### src/rtl/d16_uart.sv
// d16_uart: memory-mapped 8N1 UART for the d16 core (DATA/STATUS/CTRL/BAUD registers).
// Define D16_UART_FIFO_EN for 8-deep TX/RX FIFOs; otherwise each direction has one holding register.

module d16_uart_fifo #(
    parameter bit PUSH_ON_POP = 1'b0
) (
    input  logic       i_clk,
    input  logic       i_reset_n,
    input  logic       i_push,
    input  logic [7:0] i_din,
    input  logic       i_pop,
    output logic [7:0] o_dout,
    output logic       o_empty,
    output logic       o_full
);
    logic w_pop;
    logic w_push;

    assign w_pop  = i_pop && !o_empty;
    // PUSH_ON_POP lets a push into a full store succeed when a pop frees a slot in the same cycle.
    assign w_push = i_push && (!o_full || (PUSH_ON_POP && w_pop));

`ifdef D16_UART_FIFO_EN
    logic [7:0] r_mem [0:7];
    logic [2:0] r_wptr;
    logic [2:0] r_rptr;
    logic [3:0] r_count;

    always_ff @(posedge i_clk) begin
        if (w_push) begin
            r_mem[r_wptr] <= i_din;
        end
    end

    always_ff @(posedge i_clk or negedge i_reset_n) begin
        if (!i_reset_n) begin
            r_wptr  <= 3'd0;
            r_rptr  <= 3'd0;
            r_count <= 4'd0;
        end else begin
            if (w_push) begin
                r_wptr <= r_wptr + 3'd1;
            end
            if (w_pop) begin
                r_rptr <= r_rptr + 3'd1;
            end
            case ({w_push, w_pop})
                2'b10:   r_count <= r_count + 4'd1;
                2'b01:   r_count <= r_count - 4'd1;
                default: r_count <= r_count;
            endcase
        end
    end

    assign o_dout  = r_mem[r_rptr];
    assign o_empty = (r_count == 4'd0);
    assign o_full  = (r_count == 4'd8);
`else
    logic [7:0] r_hold;
    logic       r_valid;

    always_ff @(posedge i_clk or negedge i_reset_n) begin
        if (!i_reset_n) begin
            r_hold  <= 8'h00;
            r_valid <= 1'b0;
        end else begin
            if (w_push) begin
                r_hold  <= i_din;
                r_valid <= 1'b1;
            end else if (w_pop) begin
                r_valid <= 1'b0;
            end
        end
    end

    assign o_dout  = r_hold;
    assign o_empty = !r_valid;
    assign o_full  = r_valid;
`endif
endmodule

module d16_uart #(
    parameter logic [15:0] BASE_ADDR = 16'hFF00,
    parameter logic [15:0] DIV_RESET = 16'd103
) (
    input  logic        i_clk,
    input  logic        i_reset_n,
    input  logic [15:0] i_wb_addr,
    input  logic        i_wb_cyc,
    input  logic        i_wb_we,
    input  logic [15:0] i_wb_dat,
    output logic [15:0] o_wb_dat,
    input  logic        i_rx,
    output logic        o_tx,
    output logic        o_int
);
    typedef enum logic [1:0] {
        TX_IDLE, TX_START, TX_DATA, TX_STOP
    } tx_state_t;

    typedef enum logic [1:0] {
        RX_IDLE, RX_START, RX_DATA, RX_STOP
    } rx_state_t;

    // Bus decode
    logic        w_sel;
    logic        w_rd;
    logic        w_wr;
    logic [1:0]  w_off;
    logic        w_rx_pop;
    logic        w_tx_push;
    logic        w_stat_wr;

    // Control / status
    logic [1:0]  r_ctrl;
    logic [15:0] r_baud;
    logic [15:0] w_div;
    logic        r_overrun;
    logic        r_frame_err;
    logic        r_int;
    logic        w_tx_idle;

    // Storage
    logic [7:0]  w_tx_dout;
    logic        w_tx_empty;
    logic        w_tx_full;
    logic [7:0]  w_rx_dout;
    logic        w_rx_empty;
    logic        w_rx_full;

    // TX
    tx_state_t   r_tx_state;
    tx_state_t   w_tx_state_next;
    logic [15:0] r_tx_cnt;
    logic [15:0] w_tx_cnt_next;
    logic [7:0]  r_tx_shift;
    logic [7:0]  w_tx_shift_next;
    logic [2:0]  r_tx_bit;
    logic [2:0]  w_tx_bit_next;
    logic        r_tx;
    logic        w_tx_next;
    logic        w_tx_pop;

    // RX
    logic        r_rx_meta;
    logic        r_rx_sync;
    logic        r_rx_prev;
    rx_state_t   r_rx_state;
    rx_state_t   w_rx_state_next;
    logic [15:0] r_rx_cnt;
    logic [15:0] w_rx_cnt_next;
    logic [7:0]  r_rx_shift;
    logic [7:0]  w_rx_shift_next;
    logic [2:0]  r_rx_bit;
    logic [2:0]  w_rx_bit_next;
    logic        w_rx_push;
    logic        w_frame_set;
    logic        w_overrun_set;

    assign w_sel     = i_wb_cyc && (i_wb_addr[15:2] == BASE_ADDR[15:2]);
    assign w_rd      = w_sel && !i_wb_we;
    assign w_wr      = w_sel && i_wb_we;
    assign w_off     = i_wb_addr[1:0];
    assign w_rx_pop  = w_rd && (w_off == 2'd0) && !w_rx_empty;
    assign w_tx_push = w_wr && (w_off == 2'd0);
    assign w_stat_wr = w_wr && (w_off == 2'd1);

    // Very small divisors cannot leave room for the half-bit RX sample.
    assign w_div     = (r_baud < 16'd3) ? 16'd3 : r_baud;
    assign w_tx_idle = (r_tx_state == TX_IDLE) && w_tx_empty;

    d16_uart_fifo #(.PUSH_ON_POP(1'b0)) u_tx_fifo (
        .i_clk     (i_clk),
        .i_reset_n (i_reset_n),
        .i_push    (w_tx_push),
        .i_din     (i_wb_dat[7:0]),
        .i_pop     (w_tx_pop),
        .o_dout    (w_tx_dout),
        .o_empty   (w_tx_empty),
        .o_full    (w_tx_full)
    );

    d16_uart_fifo #(.PUSH_ON_POP(1'b1)) u_rx_fifo (
        .i_clk     (i_clk),
        .i_reset_n (i_reset_n),
        .i_push    (w_rx_push),
        .i_din     (r_rx_shift),
        .i_pop     (w_rx_pop),
        .o_dout    (w_rx_dout),
        .o_empty   (w_rx_empty),
        .o_full    (w_rx_full)
    );

    always_comb begin
        o_wb_dat = 16'h0000;
        if (w_rd) begin
            case (w_off)
                2'd0: o_wb_dat = w_rx_empty ? 16'h0000 : {8'h00, w_rx_dout};
                2'd1: o_wb_dat = {11'd0, r_frame_err, r_overrun, w_tx_idle, w_tx_full, !w_rx_empty};
                2'd2: o_wb_dat = {14'd0, r_ctrl};
                2'd3: o_wb_dat = r_baud;
            endcase
        end
    end

    assign w_overrun_set = w_rx_push && w_rx_full && !w_rx_pop;

    always_ff @(posedge i_clk or negedge i_reset_n) begin
        if (!i_reset_n) begin
            r_ctrl      <= 2'b00;
            r_baud      <= DIV_RESET;
            r_overrun   <= 1'b0;
            r_frame_err <= 1'b0;
            r_int       <= 1'b0;
        end else begin
            if (w_wr && (w_off == 2'd2)) begin
                r_ctrl <= i_wb_dat[1:0];
            end
            if (w_wr && (w_off == 2'd3)) begin
                r_baud <= i_wb_dat;
            end
            // A new event in the same cycle as a W1C clear wins, so it is never lost.
            if (w_overrun_set) begin
                r_overrun <= 1'b1;
            end else if (w_stat_wr && i_wb_dat[3]) begin
                r_overrun <= 1'b0;
            end
            if (w_frame_set) begin
                r_frame_err <= 1'b1;
            end else if (w_stat_wr && i_wb_dat[4]) begin
                r_frame_err <= 1'b0;
            end
            r_int <= (r_ctrl[0] && !w_rx_empty) || (r_ctrl[1] && w_tx_idle);
        end
    end

    assign o_int = r_int;
    assign o_tx  = r_tx;

    // TX: r_tx_cnt counts down the current bit; the divisor is reloaded only at bit boundaries.
    always_comb begin
        w_tx_state_next = r_tx_state;
        w_tx_cnt_next   = r_tx_cnt;
        w_tx_shift_next = r_tx_shift;
        w_tx_bit_next   = r_tx_bit;
        w_tx_next       = r_tx;
        w_tx_pop        = 1'b0;
        case (r_tx_state)
            TX_IDLE: begin
                w_tx_next = 1'b1;
                if (!w_tx_empty) begin
                    w_tx_pop        = 1'b1;
                    w_tx_shift_next = w_tx_dout;
                    w_tx_cnt_next   = w_div;
                    w_tx_state_next = TX_START;
                    w_tx_next       = 1'b0;
                end
            end
            TX_START: begin
                if (r_tx_cnt != 16'd0) begin
                    w_tx_cnt_next = r_tx_cnt - 16'd1;
                end else begin
                    w_tx_cnt_next   = w_div;
                    w_tx_bit_next   = 3'd0;
                    w_tx_state_next = TX_DATA;
                    w_tx_next       = r_tx_shift[0];
                end
            end
            TX_DATA: begin
                if (r_tx_cnt != 16'd0) begin
                    w_tx_cnt_next = r_tx_cnt - 16'd1;
                end else begin
                    w_tx_cnt_next   = w_div;
                    w_tx_shift_next = {1'b0, r_tx_shift[7:1]};
                    if (r_tx_bit == 3'd7) begin
                        w_tx_state_next = TX_STOP;
                        w_tx_next       = 1'b1;
                    end else begin
                        w_tx_bit_next = r_tx_bit + 3'd1;
                        w_tx_next     = r_tx_shift[1];
                    end
                end
            end
            TX_STOP: begin
                if (r_tx_cnt != 16'd0) begin
                    w_tx_cnt_next = r_tx_cnt - 16'd1;
                end else if (!w_tx_empty) begin
                    w_tx_pop        = 1'b1;
                    w_tx_shift_next = w_tx_dout;
                    w_tx_cnt_next   = w_div;
                    w_tx_state_next = TX_START;
                    w_tx_next       = 1'b0;
                end else begin
                    w_tx_state_next = TX_IDLE;
                    w_tx_next       = 1'b1;
                end
            end
            default: w_tx_state_next = TX_IDLE;
        endcase
    end

    always_ff @(posedge i_clk or negedge i_reset_n) begin
        if (!i_reset_n) begin
            r_tx_state <= TX_IDLE;
            r_tx_cnt   <= 16'd0;
            r_tx_shift <= 8'h00;
            r_tx_bit   <= 3'd0;
            r_tx       <= 1'b1;
        end else begin
            r_tx_state <= w_tx_state_next;
            r_tx_cnt   <= w_tx_cnt_next;
            r_tx_shift <= w_tx_shift_next;
            r_tx_bit   <= w_tx_bit_next;
            r_tx       <= w_tx_next;
        end
    end

    // RX: start is detected on a falling edge of the synchronized line, then sampled mid-bit.
    always_comb begin
        w_rx_state_next = r_rx_state;
        w_rx_cnt_next   = r_rx_cnt;
        w_rx_shift_next = r_rx_shift;
        w_rx_bit_next   = r_rx_bit;
        w_rx_push       = 1'b0;
        w_frame_set     = 1'b0;
        case (r_rx_state)
            RX_IDLE: begin
                if (r_rx_prev && !r_rx_sync) begin
                    w_rx_cnt_next   = w_div >> 1;
                    w_rx_state_next = RX_START;
                end
            end
            RX_START: begin
                if (r_rx_cnt != 16'd0) begin
                    w_rx_cnt_next = r_rx_cnt - 16'd1;
                end else if (r_rx_sync) begin
                    w_rx_state_next = RX_IDLE;
                end else begin
                    w_rx_cnt_next   = w_div;
                    w_rx_bit_next   = 3'd0;
                    w_rx_state_next = RX_DATA;
                end
            end
            RX_DATA: begin
                if (r_rx_cnt != 16'd0) begin
                    w_rx_cnt_next = r_rx_cnt - 16'd1;
                end else begin
                    w_rx_cnt_next   = w_div;
                    w_rx_shift_next = {r_rx_sync, r_rx_shift[7:1]};
                    if (r_rx_bit == 3'd7) begin
                        w_rx_state_next = RX_STOP;
                    end else begin
                        w_rx_bit_next = r_rx_bit + 3'd1;
                    end
                end
            end
            RX_STOP: begin
                if (r_rx_cnt != 16'd0) begin
                    w_rx_cnt_next = r_rx_cnt - 16'd1;
                end else begin
                    w_rx_push       = r_rx_sync;
                    w_frame_set     = !r_rx_sync;
                    w_rx_state_next = RX_IDLE;
                end
            end
            default: w_rx_state_next = RX_IDLE;
        endcase
    end

    always_ff @(posedge i_clk or negedge i_reset_n) begin
        if (!i_reset_n) begin
            r_rx_meta  <= 1'b1;
            r_rx_sync  <= 1'b1;
            r_rx_prev  <= 1'b1;
            r_rx_state <= RX_IDLE;
            r_rx_cnt   <= 16'd0;
            r_rx_shift <= 8'h00;
            r_rx_bit   <= 3'd0;
        end else begin
            r_rx_meta  <= i_rx;
            r_rx_sync  <= r_rx_meta;
            r_rx_prev  <= r_rx_sync;
            r_rx_state <= w_rx_state_next;
            r_rx_cnt   <= w_rx_cnt_next;
            r_rx_shift <= w_rx_shift_next;
            r_rx_bit   <= w_rx_bit_next;
        end
    end
endmodule

### config.mk
export PLATFORM = asap7
export DESIGN_NAME = d16_uart
export DESIGN_NICKNAME = d
export VERILOG_FILES = /design/src/rtl/d16_uart.sv
export SDC_FILE = /design/constraint.sdc
export NUM_CORES = 1
export LEC_CHECK = 0
export ABC_CLOCK_PERIOD_IN_PS = 424
export BUFFER_PORTS_ARGS = -buffer_cell BUFx2_ASAP7_75t_R
export CORE_MARGIN = 1
export CORE_UTILIZATION = 50
export CORNER = BC
export CTS_CLUSTER_DIAMETER = 10
export DETAILED_ROUTE_END_ITERATION = 8
export GPL_TIMING_DRIVEN = 0
export PLACE_DENSITY = 0.8
export SYNTH_ARGS = -nofsm -noshare
export SYNTH_HDL_FRONTEND = slang
export SYNTH_SLANG_ARGS = --single-unit
### constraint.sdc
# times in ps, capacitances in fF
create_clock -name i_clk -period 424 [get_ports i_clk]
set_clock_uncertainty 5 [all_clocks]
set_input_delay 21.2 -clock i_clk [delete_from_list [all_inputs] [get_ports i_clk]]
set_output_delay 21.2 -clock i_clk [all_outputs]
set_load 5 [all_outputs]
==> results of run 1 <==
## worst paths after layout
check,start,to,slack [ps],cells past startpoint
min in group asynchronous,i_reset_n,r_rx_cnt[5],7,4
max reg2reg,r_rx_cnt[0],u_rx_fifo.o_dout[2],164,8
min,i_wb_dat[5],r_baud[5],2,4
min reg2reg,r_rx_meta,r_rx_sync,27,1
max in group asynchronous,i_reset_n,o_tx,338,5
max,r_tx_state[0],o_wb_dat[2],157,7
## cells in the mapped netlist
cell type | instances | area share, %
AND5x2_ASAP7_75t_R | 3 | 0.99
BUFx2_ASAP7_75t_R | 25 | 2.1
XNOR2x2_ASAP7_75t_R | 13 | 2.4
NOR3x1_ASAP7_75t_R | 1 | 0.18
AOI21x1_ASAP7_75t_R | 18 | 2.4
AND4x1_ASAP7_75t_R | 18 | 2.1
AO21x2_ASAP7_75t_R | 1 | 0.12
AO22x1_ASAP7_75t_R | 10 | 1.5
AND2x2_ASAP7_75t_R | 25 | 2.5
OAI21x1_ASAP7_75t_R | 11 | 1.5
OAI22x1_ASAP7_75t_R | 9 | 1.5
OR3x1_ASAP7_75t_R | 8 | 0.79
AOI211x1_ASAP7_75t_R | 1 | 0.20
AOI22x1_ASAP7_75t_R | 3 | 0.50
OA211x2_ASAP7_75t_R | 24 | 3.2
AO32x1_ASAP7_75t_R | 12 | 1.6
AND3x1_ASAP7_75t_R | 30 | 3.0
TIEHIx1_ASAP7_75t_R | 1 | 0.050
AND5x1_ASAP7_75t_R | 13 | 1.7
INVx1_ASAP7_75t_R | 74 | 3.7
AO221x1_ASAP7_75t_R | 14 | 2.3
OA21x2_ASAP7_75t_R | 27 | 3.1
OR4x1_ASAP7_75t_R | 3 | 0.35
AO222x2_ASAP7_75t_R | 9 | 1.8
OR5x1_ASAP7_75t_R | 2 | 0.26
OA31x2_ASAP7_75t_R | 2 | 0.50
AO21x1_ASAP7_75t_R | 49 | 4.9
DFFASRHQNx1_ASAP7_75t_R | 101 | 43
NAND3x1_ASAP7_75t_R | 4 | 0.73
OA221x2_ASAP7_75t_R | 1 | 0.26
OR2x2_ASAP7_75t_R | 6 | 0.60
BUFx3_ASAP7_75t_R | 5 | 0.50
XOR2x2_ASAP7_75t_R | 2 | 0.36
BUFx6f_ASAP7_75t_R | 3 | 0.50
NOR2x1_ASAP7_75t_R | 35 | 3.5
NAND2x1_ASAP7_75t_R | 52 | 5.2
## per-layer routing
layer	global-route usage (%)	wire, µm	vias to the layer above
M7	0	0	-
M6	0	0	0
M5	2.79	55	2
M4	2.06	222	62
M3	22.2	1040	540
M2	23.6	649	3898
M1	-	-	2535
## report_power, final
| group | internal, mW | total [mW] | leakage (nW) | switching, mW |
|---|---|---|---|---|
| sequential | 0.332 | 0.372 | 12.2 | 0.0409 |
| combinational | 0.0938 | 0.182 | 45.5 | 0.0881 |
| clock | 0.0740 | 0.209 | 1.33 | 0.135 |
| total | 0.499 | 0.763 | 59.1 | 0.264 |
## per-stage QoR
| stage | area, µm² | setup slack (ps) | cells | total power [mW] |
|---|---|---|---|---|
| after global placement | 99.2 | 172 | 865 | 0.547 |
| after global routing | 106 | 151 | 934 | 0.785 |
| after floorplan | 92.5 | 185 | 715 | 0.514 |
| after CTS | 106 | 158 | 932 | 0.762 |
| after detailed placement | 99.9 | 168 | 867 | 0.552 |
| final | 106 | 157 | 934 | 0.763 |
## kinds of logic (layout without fill, tap and decap cells)
group / Yosys count / after routing
AND/OR/NAND/NOR: 200 / 200
AO/OA/AOI/OAI: 191 / 191
buffers and inverters: 107 / 230
flip-flops: 101 / 101
XOR/XNOR: 15 / 15
other: 1 / 101
## repair_timing
action                     in CTS  in global routing
setup endpoints to repair       0                  0
hold buffers                   49                  2
hold endpoints to repair       55                  2
## layout make-up
cell class                      count  share of cell area [%]
Clock buffer                       10                    1.03
Tap cell                           96                    2.64
Timing Repair Buffer              107                    7.83
Buffer                             33                    2.55
Clock inverter                      6                    1.17
Sequential cell                   101                    36.1
Inverter                           74                    3.06
Tie cell                          101                    4.17
Multi-Input combinational cell    406                    41.4
## worst max-delay path, stage by stage, from the launching register on
cell                     delay (ps)
DFFASRHQNx1_ASAP7_75t_R          51
BUFx2_ASAP7_75t_R                29
AND3x1_ASAP7_75t_R               23
AND2x2_ASAP7_75t_R               17
AO21x1_ASAP7_75t_R               15
AO22x1_ASAP7_75t_R               19
AND2x2_ASAP7_75t_R               14
BUFx2_ASAP7_75t_R                19
## state kept, by name, indices dropped and copies added, names as in the netlist, 2 cells and up
signal	cells
r_baud	16
r_rx_state	2
r_tx_state	2
r_rx_cnt	16
r_rx_bit	3
r_ctrl	2
u_tx_fifo.o_dout	8
u_rx_fifo.o_dout	8
r_rx_shift	8
r_tx_cnt	16
r_tx_shift	8
r_tx_bit	3
## layout by cell type (no fill, tap or decap), types with 10 or more instances in the layout
| master | netlist | final |
|---|---|---|
| INVx1_ASAP7_75t_R | 74 | 74 |
| DFFASRHQNx1_ASAP7_75t_R | 101 | 101 |
| AO22x1_ASAP7_75t_R | 10 | 10 |
| AND2x2_ASAP7_75t_R | 25 | 25 |
| AOI21x1_ASAP7_75t_R | 18 | 18 |
| TIEHIx1_ASAP7_75t_R | 1 | 101 |
| AO221x1_ASAP7_75t_R | 14 | 14 |
| NAND2x1_ASAP7_75t_R | 52 | 52 |
| AND3x1_ASAP7_75t_R | 30 | 30 |
| BUFx2_ASAP7_75t_R | 25 | 130 |
| OA21x2_ASAP7_75t_R | 27 | 27 |
| OAI21x1_ASAP7_75t_R | 11 | 11 |
| XNOR2x2_ASAP7_75t_R | 13 | 13 |
| AND4x1_ASAP7_75t_R | 18 | 18 |
| AO32x1_ASAP7_75t_R | 12 | 12 |
| NOR2x1_ASAP7_75t_R | 35 | 35 |
| AND5x1_ASAP7_75t_R | 13 | 13 |
| AO21x1_ASAP7_75t_R | 49 | 49 |
| OA211x2_ASAP7_75t_R | 24 | 24 |
==> results.md, run 1 <==
Synthesis:
- Summing every instance area after synthesis gives 88.1 µm².
- The number of storage elements in the synthesis netlist is 101.
- By area, the combinational part of the netlist is dominated by compound AO/OA/AOI/OAI gates.
- The adder and majority gate portion of the synthesized area is 0%.
- After Yosys synthesis, XOR and XNOR cells account for 2.73% of the synthesized area.
- The share of the synthesized area in compound gates (AO/OA/AOI/OAI) is 25.2%.
- The cell count after synthesis came out at 615.
- Synthesis instantiated 36 different standard cells from the library.
- The share of the yosys chip area belonging to registers is 43.4%.
- The count of synthesis-stage warnings from yosys is 1.
- The mean instance size in the synthesized netlist is 0.143 µm².
- The fraction of the mapped netlist area in simple logic gates is 21.8%.

STA:
- Counting I/O delays and the setup requirement, the final critical path takes 267 ps.
- In this run the tightest slew margin relative to its limit is 75.2%.
- After layout, the worst path uses 63.0% of the clock period.
- The hold violation total from the final report came to 0.
- The count of final setup violators is 0.
- For the pin with the worst max-slew slack, the measured transition is 79.4 ps.
- The worst-case hold slack is 1.99 ps.
- The number of max-slew violations in the final report is 0.
- For the final routed database, the setup TNS stands at 0 ps.
- The upper clock frequency limit is 3.74 GHz.
- Setup repair after global routing left no endpoint under its margin.

Floorplanning:
- The floorplan step defined a die boundary enclosing 233 µm².
- The horizontal die dimension is 15.3 µm.
- The core region is 171 µm².
- The vertical extent of the die is 15.3 µm.
- For this design the top-level I/O count stands at 55.
- The effective utilization at floorplan is 51.4%.
- After floorplanning, the core was divided into 48 placement rows.

Cells and area:
- The repair_antennas step left the layout with diodes totalling 0.
- The post-layout utilization of the core is 61.8%.
- The number of nets in the layout is 870.
- The layout has 864 filler cells.
- The multi-input combinational cell area is 43.9 µm².
- Summing all flip-flop and latch instances after layout gives 38.3 µm².
- In the final layout, the share of cells above drive strength 1 is 32.1%.
- From synthesis to final layout, the design area changed by 20.2%.

GRT:
- The overall track demand over capacity in global routing is 10.4%.
- The via count of the first global-routing pass is 6,465.
- The global-route wire length before repair is 3110 µm.
- The remaining global-route overflow is 0.
- Entering global routing, the biggest net connects 42 pins.

Route:
- The number of iterations in the first detailed-routing pass is 4.
- For this block, the initial DRC count from the detailed router was 182.
- In the routed design, unresolved DRC markers number 0.
- Using the TritonRoute via totals, the vias-per-cell ratio works out to 7.53.
- Across all layers, the routed design uses 7,037 vias.
- The post-route antenna net violation count is 0.
- The sum of routed wire length over all layers is 1970 µm.
- Dividing the detail-routed wire length by the instance count gives 2.11 µm.

Clock tree:
- The quantity of gates resized following cts is 0.
- The source-to-sink clock delay at the later pin of the worst-skew pair is 51 ps.
- The number of clock buffers added by TritonCTS is 9.
- The clock-pin slew on the worst setup and hold paths is 23 ps.
- The clock passes through at most 2 buffers.
- The clock tree from TritonCTS is done.
- In this run the post-CTS setup repair buffer count came out at 0.
- CTS saw 101 sinks.
- The cell at the root of the clock tree is BUFx4_ASAP7_75t_R.
- The H-tree was split into 3 levels.

Worst hold path:
- In this run the worst hold path is classified as input port to flip-flop.

Job:
- The number of violations of the max-capacitance limit is 0.

Pwr:
- For this design the static power due to leakage is 59.1 nW.
- The worst-case IR drop observed on VDD is 2.56 mV.
- Power spread over the standard cell area amounts to 7200 mW/mm².

Status:
- The flow ran to the end, and the final reports show no timing, DRC or antenna violations.

Placed design:
- Once detailed placement completed, the half-perimeter wirelength came to 1450 µm.
- Buffers placed on the I/O ports in this run total 54.
- The congestion estimate from routability-driven global placement came to 0.580.

Critical path:
- At the worst endpoint, the required time is 398 ps.
- Data on the critical path arrives at its endpoint at 241 ps.
- STA classifies the critical path endpoint as a primary output.
- STA classifies the critical path startpoint as a flip-flop.
- The kind of critical path is flip-flop to primary output.
- Of all nets on the critical path, the largest fanout is 10.
No activity file was read; power rests on OpenSTA's default activity.
==> run 2, diff against run 1 <==
--- a/config.mk
+++ b/config.mk
@@ -5,7 +5,7 @@
 export SDC_FILE = /design/constraint.sdc
 export NUM_CORES = 1
 export LEC_CHECK = 0
-export ABC_CLOCK_PERIOD_IN_PS = 424
+export ABC_CLOCK_PERIOD_IN_PS = 259
 export BUFFER_PORTS_ARGS = -buffer_cell BUFx2_ASAP7_75t_R
 export CORE_MARGIN = 1
 export CORE_UTILIZATION = 50
==> constraint.sdc (replaced) <==
# times in ps, capacitances in fF
create_clock -name i_clk -period 259 [get_ports i_clk]
set_clock_uncertainty 5 [all_clocks]
set_input_delay 12.95 -clock i_clk [delete_from_list [all_inputs] [get_ports i_clk]]
set_output_delay 12.95 -clock i_clk [all_outputs]
set_load 5 [all_outputs]
==> run 2 against run 1 <==
Net effect: critical path depth decreased by 1; hold slack better by 0.31 ps; largest power group unchanged; non-clock buffer count up 22; sequential cell count did not move; via count grew 1.9%; wire length increased by 1.7%; power grew 66%; clock-buffer cell count is the same; final cell count rose by 2.4%; global-route usage up 0.13 points.
==> results.md, run 2 (same netlist as run 1, synthesis figures left out) <==
Cells and area:
- The signed area change from the synthesized netlist to the final layout is 22.2%.
- The number of diodes was 0 (unchanged).
- The final-layout fill cell count was 848 (-1.9%).
- The top cell types in the final layout, fill and taps aside, are BUFx2_ASAP7_75t_R (143), DFFASRHQNx1_ASAP7_75t_R (101), TIEHIx1_ASAP7_75t_R (101), INVx1_ASAP7_75t_R (74), NAND2x1_ASAP7_75t_R (52).
- The largest registers in the layout are r_baud x16, r_rx_cnt x16, r_tx_cnt x16.
- The fraction of layout instances using a drive strength above 1 is 33.8% (+1.7 points).
- The number of nets in the layout is 892 (+2.5%).
- The post-layout utilization of the core is 62.8% (+1.0 points).
- Leaving out fill and tap cells, the most frequent cell in the layout is BUFx2_ASAP7_75t_R.

Floorplanning:
- The vertical extent of the die is 15.3 µm (unchanged).
- The count of boundary I/O pins is 55 (unchanged).
- The effective utilization at floorplan is 51.4% (unchanged).
- The horizontal die dimension was 15.3 µm (unchanged).
- The die area came to 233 µm² (unchanged).
- The row count is 48 (unchanged).
- The core area is 171 µm² (unchanged).

STA:
- The count of final setup violators is 0 (unchanged).
- The upper clock frequency limit is 3.91 GHz.
- The number of max-slew violations in the final report is 0 (unchanged).
- The slew of the pin with the lowest slew margin came to 98.9 ps (+19.5 ps).
- The worst path setup slack after routing is 3.29 ps (-154 ps).
- The accumulated negative setup slack is 0 ps (unchanged).
- The max-slew headroom at the worst pin is 69.1% (-6.1 points).
- The final clock period utilization by the worst path is 98.7%.
- The hold violation total from the final report is 0 (unchanged).
- Setup repair after global routing left no endpoint under its margin.
- The smallest clock period supported by the final layout is computed as 256 ps.

GRT:
- The pin count of the biggest net entering global routing is 42 (unchanged).
- The overall track demand over capacity in global routing is 10.5% (+0.13 points).
- The remaining global-route overflow came to 0 (unchanged).
- The via count of the first global-routing pass is 6,534 (+1.1%).
- The global-route wire length before repair is 3140 µm (+1.1%).

Clock tree:
- In this run the clock root is driven by a BUFx4_ASAP7_75t_R.
- The number of sinks on the clock net was 101 (unchanged).
- The clock-pin slew on the worst setup and hold paths is 23 ps (about the same).
- The clock tree from TritonCTS is done.
- The buffer levels on the longest clock path is 2 (unchanged).
- The number of H-tree branching levels is 3 (unchanged).
- The source-to-sink clock delay at the later pin of the worst-skew pair was 51 ps (about the same).
- The total CTS buffers is 9 (unchanged).

Route:
- The count of vias placed by the detailed router came to 7,172 (+1.9%).
- The number of design rule violations left after detail routing came to 0 (unchanged).
- The average detailed-routed wire length per instance is 2.10 µm (-0.61%).
- The mean number of vias per cell is 7.50 (-0.43%).
- The number of iterations in the first detailed-routing pass is 4 (unchanged).
- The number of DRC violations after detailed-routing iteration 0 was 201 (+10%).
- The post-route antenna net violation count is 0 (unchanged).
- The sum of routed wire length over all layers is 2000 µm (+1.7%).

Critical path:
- The slowest cell on the critical path is DFFASRHQNx1_ASAP7_75t_R.
- The kind of capture point of the worst setup path is a flip-flop.
- The critical path is of the flip-flop to flip-flop type.
- The cell repeated most along the worst path is AND5x2_ASAP7_75t_R.
- The worst setup path is launched from a flip-flop.
- The longest individual stage delay on the worst path is 58 ps (+7 ps).
- The maximum fanout count along the critical path is 10 (unchanged).
- The buffering stage count on the worst path with inverters included came to 1 (-1).
- The arrival time of data at the critical path endpoint was 289 ps (+48 ps).
- The dominant delay contributor by cell family on the critical path is simple AND/OR/NAND/NOR gates.
- Traced cell by cell, the critical path runs through AND5x2, AND5x2, AO21x2, AO32x1, BUFx3, AO221x1.
- The required time of the critical path was 292 ps (-106 ps).

Pwr:
- The power per cell area is 11,800 mW/mm² (+63%).
- The maximum vdd drop is 4.23 mV (+65%).
- The power after layout is 1.27 mW (+66%).
- The leakage power was 61.0 nW (+3.2%).

Status:
- The flow ran to the end, and the final reports show no timing, DRC or antenna violations.

Placed design:
- The worst setup timing slack at the placement stage is 3.28 ps (-165 ps).
- The number of I/O port buffers is 54 (unchanged).
- The weighted congestion reported at the end of routability-driven placement is 0.580 (unchanged).
- The half-perimeter wire length after detailed placement is 1450 µm (unchanged).

Job:
- The number of violations of the max-capacitance limit came to 0 (unchanged).

Worst hold path:
- The min-delay analysis places its worst path in the category input port to flip-flop.
## run 2: tightest hold or removal path, cell delays in order
cell	delay, ps
BUFx2_ASAP7_75t_R	12
AND5x1_ASAP7_75t_R	18
AO21x1_ASAP7_75t_R	15
BUFx2_ASAP7_75t_R	12
## run 2: layout make-up
class,count,area [µm²],share of cell area (%)
buffer,33,2.78,2.58
clock buffer,10,1.09,1.02
clock inverter,6,1.24,1.15
inverter,74,3.24,3.00
multi-input combinational,406,43.9,40.7
sequential,101,38.3,35.5
tap,96,2.80,2.60
tie,101,4.42,4.10
timing repair buffer,129,10.0,9.28
## run 2: what timing repair did
| action | CTS | global route |
|---|---|---|
| cloned | 0 | 0 |
| hold buffers | 66 | 0 |
| hold endpoints to repair | 58 | 0 |
| setup endpoints to repair | 2 | 18 |
| resized for setup | 0 | 3 |
| setup buffers | 1 | 6 |
## run 2: report_power, final
group          total (mW)  internal, mW  switching (mW)
Clock               0.342         0.121           0.221
Combinational       0.322         0.167           0.155
Sequential          0.603         0.543          0.0605
## run 2: path summary, 6_finish.rpt
kind | startpoint | end | slack, ps | cells after the start
hold / removal | i_wb_we | r_ctrl[1] | 2 | 4
hold reg to reg | r_rx_meta | r_rx_sync | 27 | 1
setup / recovery | r_tx_cnt[1] | r_tx_cnt[15] | 3 | 6
setup reg to reg | r_tx_cnt[1] | r_tx_cnt[15] | 3 | 6
max in group asynchronous | i_reset_n | o_tx | 195 | 5
min in group asynchronous | i_reset_n | r_tx_shift[4] | 4 | 5
## run 2: per-layer routing
layer	vias to the layer above	wire [µm]	global-route usage, %
M7	-	0	0
M6	0	0	0
M5	2	52	2.84
M4	63	242	2.13
M3	599	1070	22.8
M2	3929	633	23.4
M1	2579	-	-
## run 2: per-stage QoR
stage	instance area, µm²	std cells	hold WS [ps]
after floorplan	92.5	715	-17.8
after global placement	99.2	865	9.17
after detailed placement	99.9	867	9.43
after CTS	107	950	0.296
after global routing	108	956	0.499
final	108	956	2.30
==> run 3, diff against run 2 <==
--- a/config.mk
+++ b/config.mk
@@ -8,12 +8,12 @@
 export ABC_CLOCK_PERIOD_IN_PS = 259
 export BUFFER_PORTS_ARGS = -buffer_cell BUFx2_ASAP7_75t_R
 export CORE_MARGIN = 1
-export CORE_UTILIZATION = 50
+export CORE_UTILIZATION = 61
 export CORNER = BC
 export CTS_CLUSTER_DIAMETER = 10
 export DETAILED_ROUTE_END_ITERATION = 8
 export GPL_TIMING_DRIVEN = 0
-export PLACE_DENSITY = 0.8
+export PLACE_DENSITY = 0.93
 export SYNTH_ARGS = -nofsm -noshare
 export SYNTH_HDL_FRONTEND = slang
 export SYNTH_SLANG_ARGS = --single-unit
==> run 3 against run 2 <==
Net effect: combinational power up 4%; register-to-register slack about the same; first-iteration DRC count grew 41%; clock power shrank 2%; critical path type unchanged; core utilization is 12 points higher; power grew 0.17%; hold slack better by 1.9 ps.
==> results.md, run 3 (same netlist as run 1, synthesis figures left out) <==
Route:
- The mean number of vias per cell is 7.86 (+4.8%).
- The number of DRC violations after detailed-routing iteration 0 is 283 (+41%).
- The count of vias placed by the detailed router came to 7,484 (+4.4%).
- The sum of routed wire length over all layers is 2110 µm (+5.5%).
- The number of design rule violations left after detail routing was 0 (unchanged).
- The average detailed-routed wire length per instance is 2.22 µm (+6.0%).
- The number of iterations in the first detailed-routing pass is 4 (unchanged).
- The post-route antenna net violation count is 0 (unchanged).

Floorplanning:
- The row count is 44 (-8.3%).
- The count of boundary I/O pins is 55 (unchanged).
- The die area was 197 µm² (-16%).
- The effective utilization at floorplan is 61.9% (+10 points).
- The vertical extent of the die is 14.0 µm (-8.2%).
- The horizontal die dimension came to 14.0 µm (-8.2%).
- The core area is 142 µm² (-17%).

Pwr:
- The fraction of power spent switching nets is 34.0% (-0.46 points).
- The power per cell area is 11,900 mW/mm² (+0.78%).
- The maximum vdd drop came to 5.20 mV (+23%).
- The leakage power is 61.1 nW (+0.15%).
- The reported net switching power came to 0.431 mW (-1.2%).
- The cell-internal power is 0.838 mW (+0.88%).
- The combinational fraction of design power is 26.3% (+0.9 points).
- The share of total power in the clock network is 26.5% (-0.5 points).
- The sequential share of power was 47.2% (-0.4 points).

Clock tree:
- The cell at the root of the clock tree is BUFx4_ASAP7_75t_R.
- The buffer levels on the longest clock path is 2 (unchanged).
- The source-to-sink clock delay at the later pin of the worst-skew pair is 51 ps (about the same).
- The number of H-tree branching levels is 3 (unchanged).
- The clock tree from TritonCTS is done.
- The clock-pin slew on the worst setup and hold paths is 23 ps (about the same).
- The total CTS buffers is 9 (unchanged).
- The number of sinks on the clock net was 101 (unchanged).

Cells and area:
- The number of nets in the layout came to 896 (+0.45%).
- The final-layout fill cell count is 525 (-38%).
- The fraction of layout instances using a drive strength above 1 is 34.1% (+0.31 points).
- The largest registers in the layout are r_baud x16, r_rx_cnt x16, r_tx_cnt x16.
- The leading cell type in the layout, fill and taps excluded is BUFx2_ASAP7_75t_R.
- The number of diodes came to 0 (unchanged).
- The library cells used most frequently in the layout, excluding fill and tap cells, are BUFx2_ASAP7_75t_R (147), DFFASRHQNx1_ASAP7_75t_R (101), TIEHIx1_ASAP7_75t_R (101), INVx1_ASAP7_75t_R (74), NAND2x1_ASAP7_75t_R (52).
- The filler-free cell count of the finished design is 952 (-0.42%).
- The area growth from synthesis to layout is 21.5%.

GRT:
- The pin count of the biggest net entering global routing is 42 (unchanged).
- The via count of the first global-routing pass is 6,641 (+1.6%).
- The overall track demand over capacity in global routing was 13.3% (+2.7 points).
- The global-route wire length before repair was 3340 µm (+6.2%).
- The remaining global-route overflow is 0 (unchanged).

STA:
- The slew of the pin with the lowest slew margin is 84.5 ps (-14.3 ps).
- The max-slew headroom at the worst pin is 73.6% (+4.5 points).
- The count of final setup violators was 0 (unchanged).
- The hold violation total from the final report is 0 (unchanged).
- The accumulated negative setup slack is 0 ps (unchanged).
- The number of max-slew violations in the final report came to 0 (unchanged).
- Setup repair after global routing left no endpoint under its margin.
- The final clock period utilization by the worst path came to 98.4% (-0.37 points).
- The final critical path time including I/O delays and setup came to 255 ps (-0.949 ps).
- The upper clock frequency limit is 3.93 GHz (+0.37%).
- The worst path setup slack after routing was 4.24 ps (+0.949 ps).

Worst hold path:
- The startpoint of the lowest-slack hold path is i_wb_dat[14].
- The worst hold path cell count is 5 (+1).
- The class of the worst hold path is input port to flip-flop.
- The path with the worst hold slack has its endpoint at r_baud[14].

Placed design:
- The number of I/O port buffers is 54 (unchanged).
- The half-perimeter wire length after detailed placement is 1420 µm (-2.2%).
- The worst setup timing slack at the placement stage is 3.85 ps (+0.564 ps).
- The number of placed instances, taps included is 859 (-0.92%).
- The weighted congestion reported at the end of routability-driven placement is 0.606 (+4.4%).

Critical path:
- The reg-to-reg critical path endpoint is r_tx_cnt[3].
- The kind of start point of the critical path is a flip-flop.
- The required time of the critical path came to 292 ps (about the same).
- The startpoint identified for the worst register-to-register timing path is r_tx_cnt[1].
- The worst reg-to-reg path cell count was 6 (unchanged).
- The worst setup path is captured at a flip-flop.
- The maximum fanout count along the critical path is 10 (unchanged).
- The minimum setup slack among reg-to-reg paths is 4 ps (about the same).
- The arrival time of data at the critical path endpoint is 288 ps (about the same).
- The kind of critical path is flip-flop to flip-flop.

Status:
- The run finished with clean final reports.

Job:
- The number of violations of the max-capacitance limit is 0 (unchanged).
==> run 3: cell types whose count changed in the layout (fill, tap and decap cells not counted), sizes merged <==
cell	change
INV	+2
CKINVDC	-3
BUF	+5
==> run 3: critical path, cell delays in order, from the launching register on <==
cell,delay [ps]
DFFASRHQNx1_ASAP7_75t_R,59
AND5x2_ASAP7_75t_R,44
AND5x2_ASAP7_75t_R,40
AO21x2_ASAP7_75t_R,27
AO32x1_ASAP7_75t_R,22
BUFx3_ASAP7_75t_R,19
AO222x2_ASAP7_75t_R,22
==> run 3: final cells by class <==
type | count | area, µm² | area share (%)
Clock buffer | 11 | 1.17 | 1.09
Sequential cell | 101 | 38.3 | 35.8
Clock inverter | 5 | 0.496 | 0.463
Inverter | 74 | 3.24 | 3.02
Tap cell | 88 | 2.57 | 2.40
Multi-Input combinational cell | 406 | 43.9 | 41.0
Tie cell | 101 | 4.42 | 4.13
Timing Repair Buffer | 133 | 10.3 | 9.63
Buffer | 33 | 2.73 | 2.55
==> run 3: worst max path at each step <==
stage,endpoint,slack [ps],from
6_report,r_tx_cnt[3],4,r_tx_cnt[1]
5_1_grt,o_wb_dat[2],2,r_tx_state[1]
4_1_cts,o_wb_dat[2],1,r_tx_state[0]
3_5_place_dp,u_rx_fifo.o_dout[4],4,r_rx_cnt[0]
3_3_place_gp,u_rx_fifo.o_dout[2],6,r_rx_cnt[0]
2_1_floorplan,u_rx_fifo.o_dout[0],20,r_rx_cnt[0]
==> run 3: through the flow <==
stage	power, mW	util [%]	hold slack [ps]	cell area [µm²]
detailed placement	0.901	70.0	9.28	99.7
CTS	1.25	74.7	1.76	106
finish	1.27	75.2	4.25	107
floorplan	0.841	-	-17.8	92.5
global route	1.30	75.2	1.92	107
global placement	0.893	69.5	9.12	99.0
==> run 3: what timing repair did <==
item                                    CTS  global route
pin swaps                                 0             0
hold buffers                             68             1
hold endpoints to repair                 53             1
endpoints found under the setup margin    8            14
gates resized for setup                   0             2
setup buffers                             2             6
==> run 3: metal layers <==
layer | GRT usage [%] | share of wire [%] | vias up | wire length [µm]
M2 | 29.2 | 28 | 3935 | 586
M6 | 0 | 0.047 | 0 | 1
M1 | - | - | 2587 | -
M5 | 3.99 | 3.4 | 3 | 71
M4 | 2.87 | 16 | 86 | 337
M3 | 28.6 | 53 | 873 | 1120
M7 | 0 | 0 | - | 0
==> run 3: power by group through the flow <==
| stage | registers (mW) | logic, mW | clock network [mW] |
|---|---|---|---|
| detailed placement | 0.626 | 0.276 | 0 |
| CTS | 0.600 | 0.311 | 0.334 |
| floorplan | 0.615 | 0.226 | 0 |
| global route | 0.603 | 0.347 | 0.351 |
| finish | 0.600 | 0.334 | 0.336 |
| global placement | 0.626 | 0.267 | 0 |
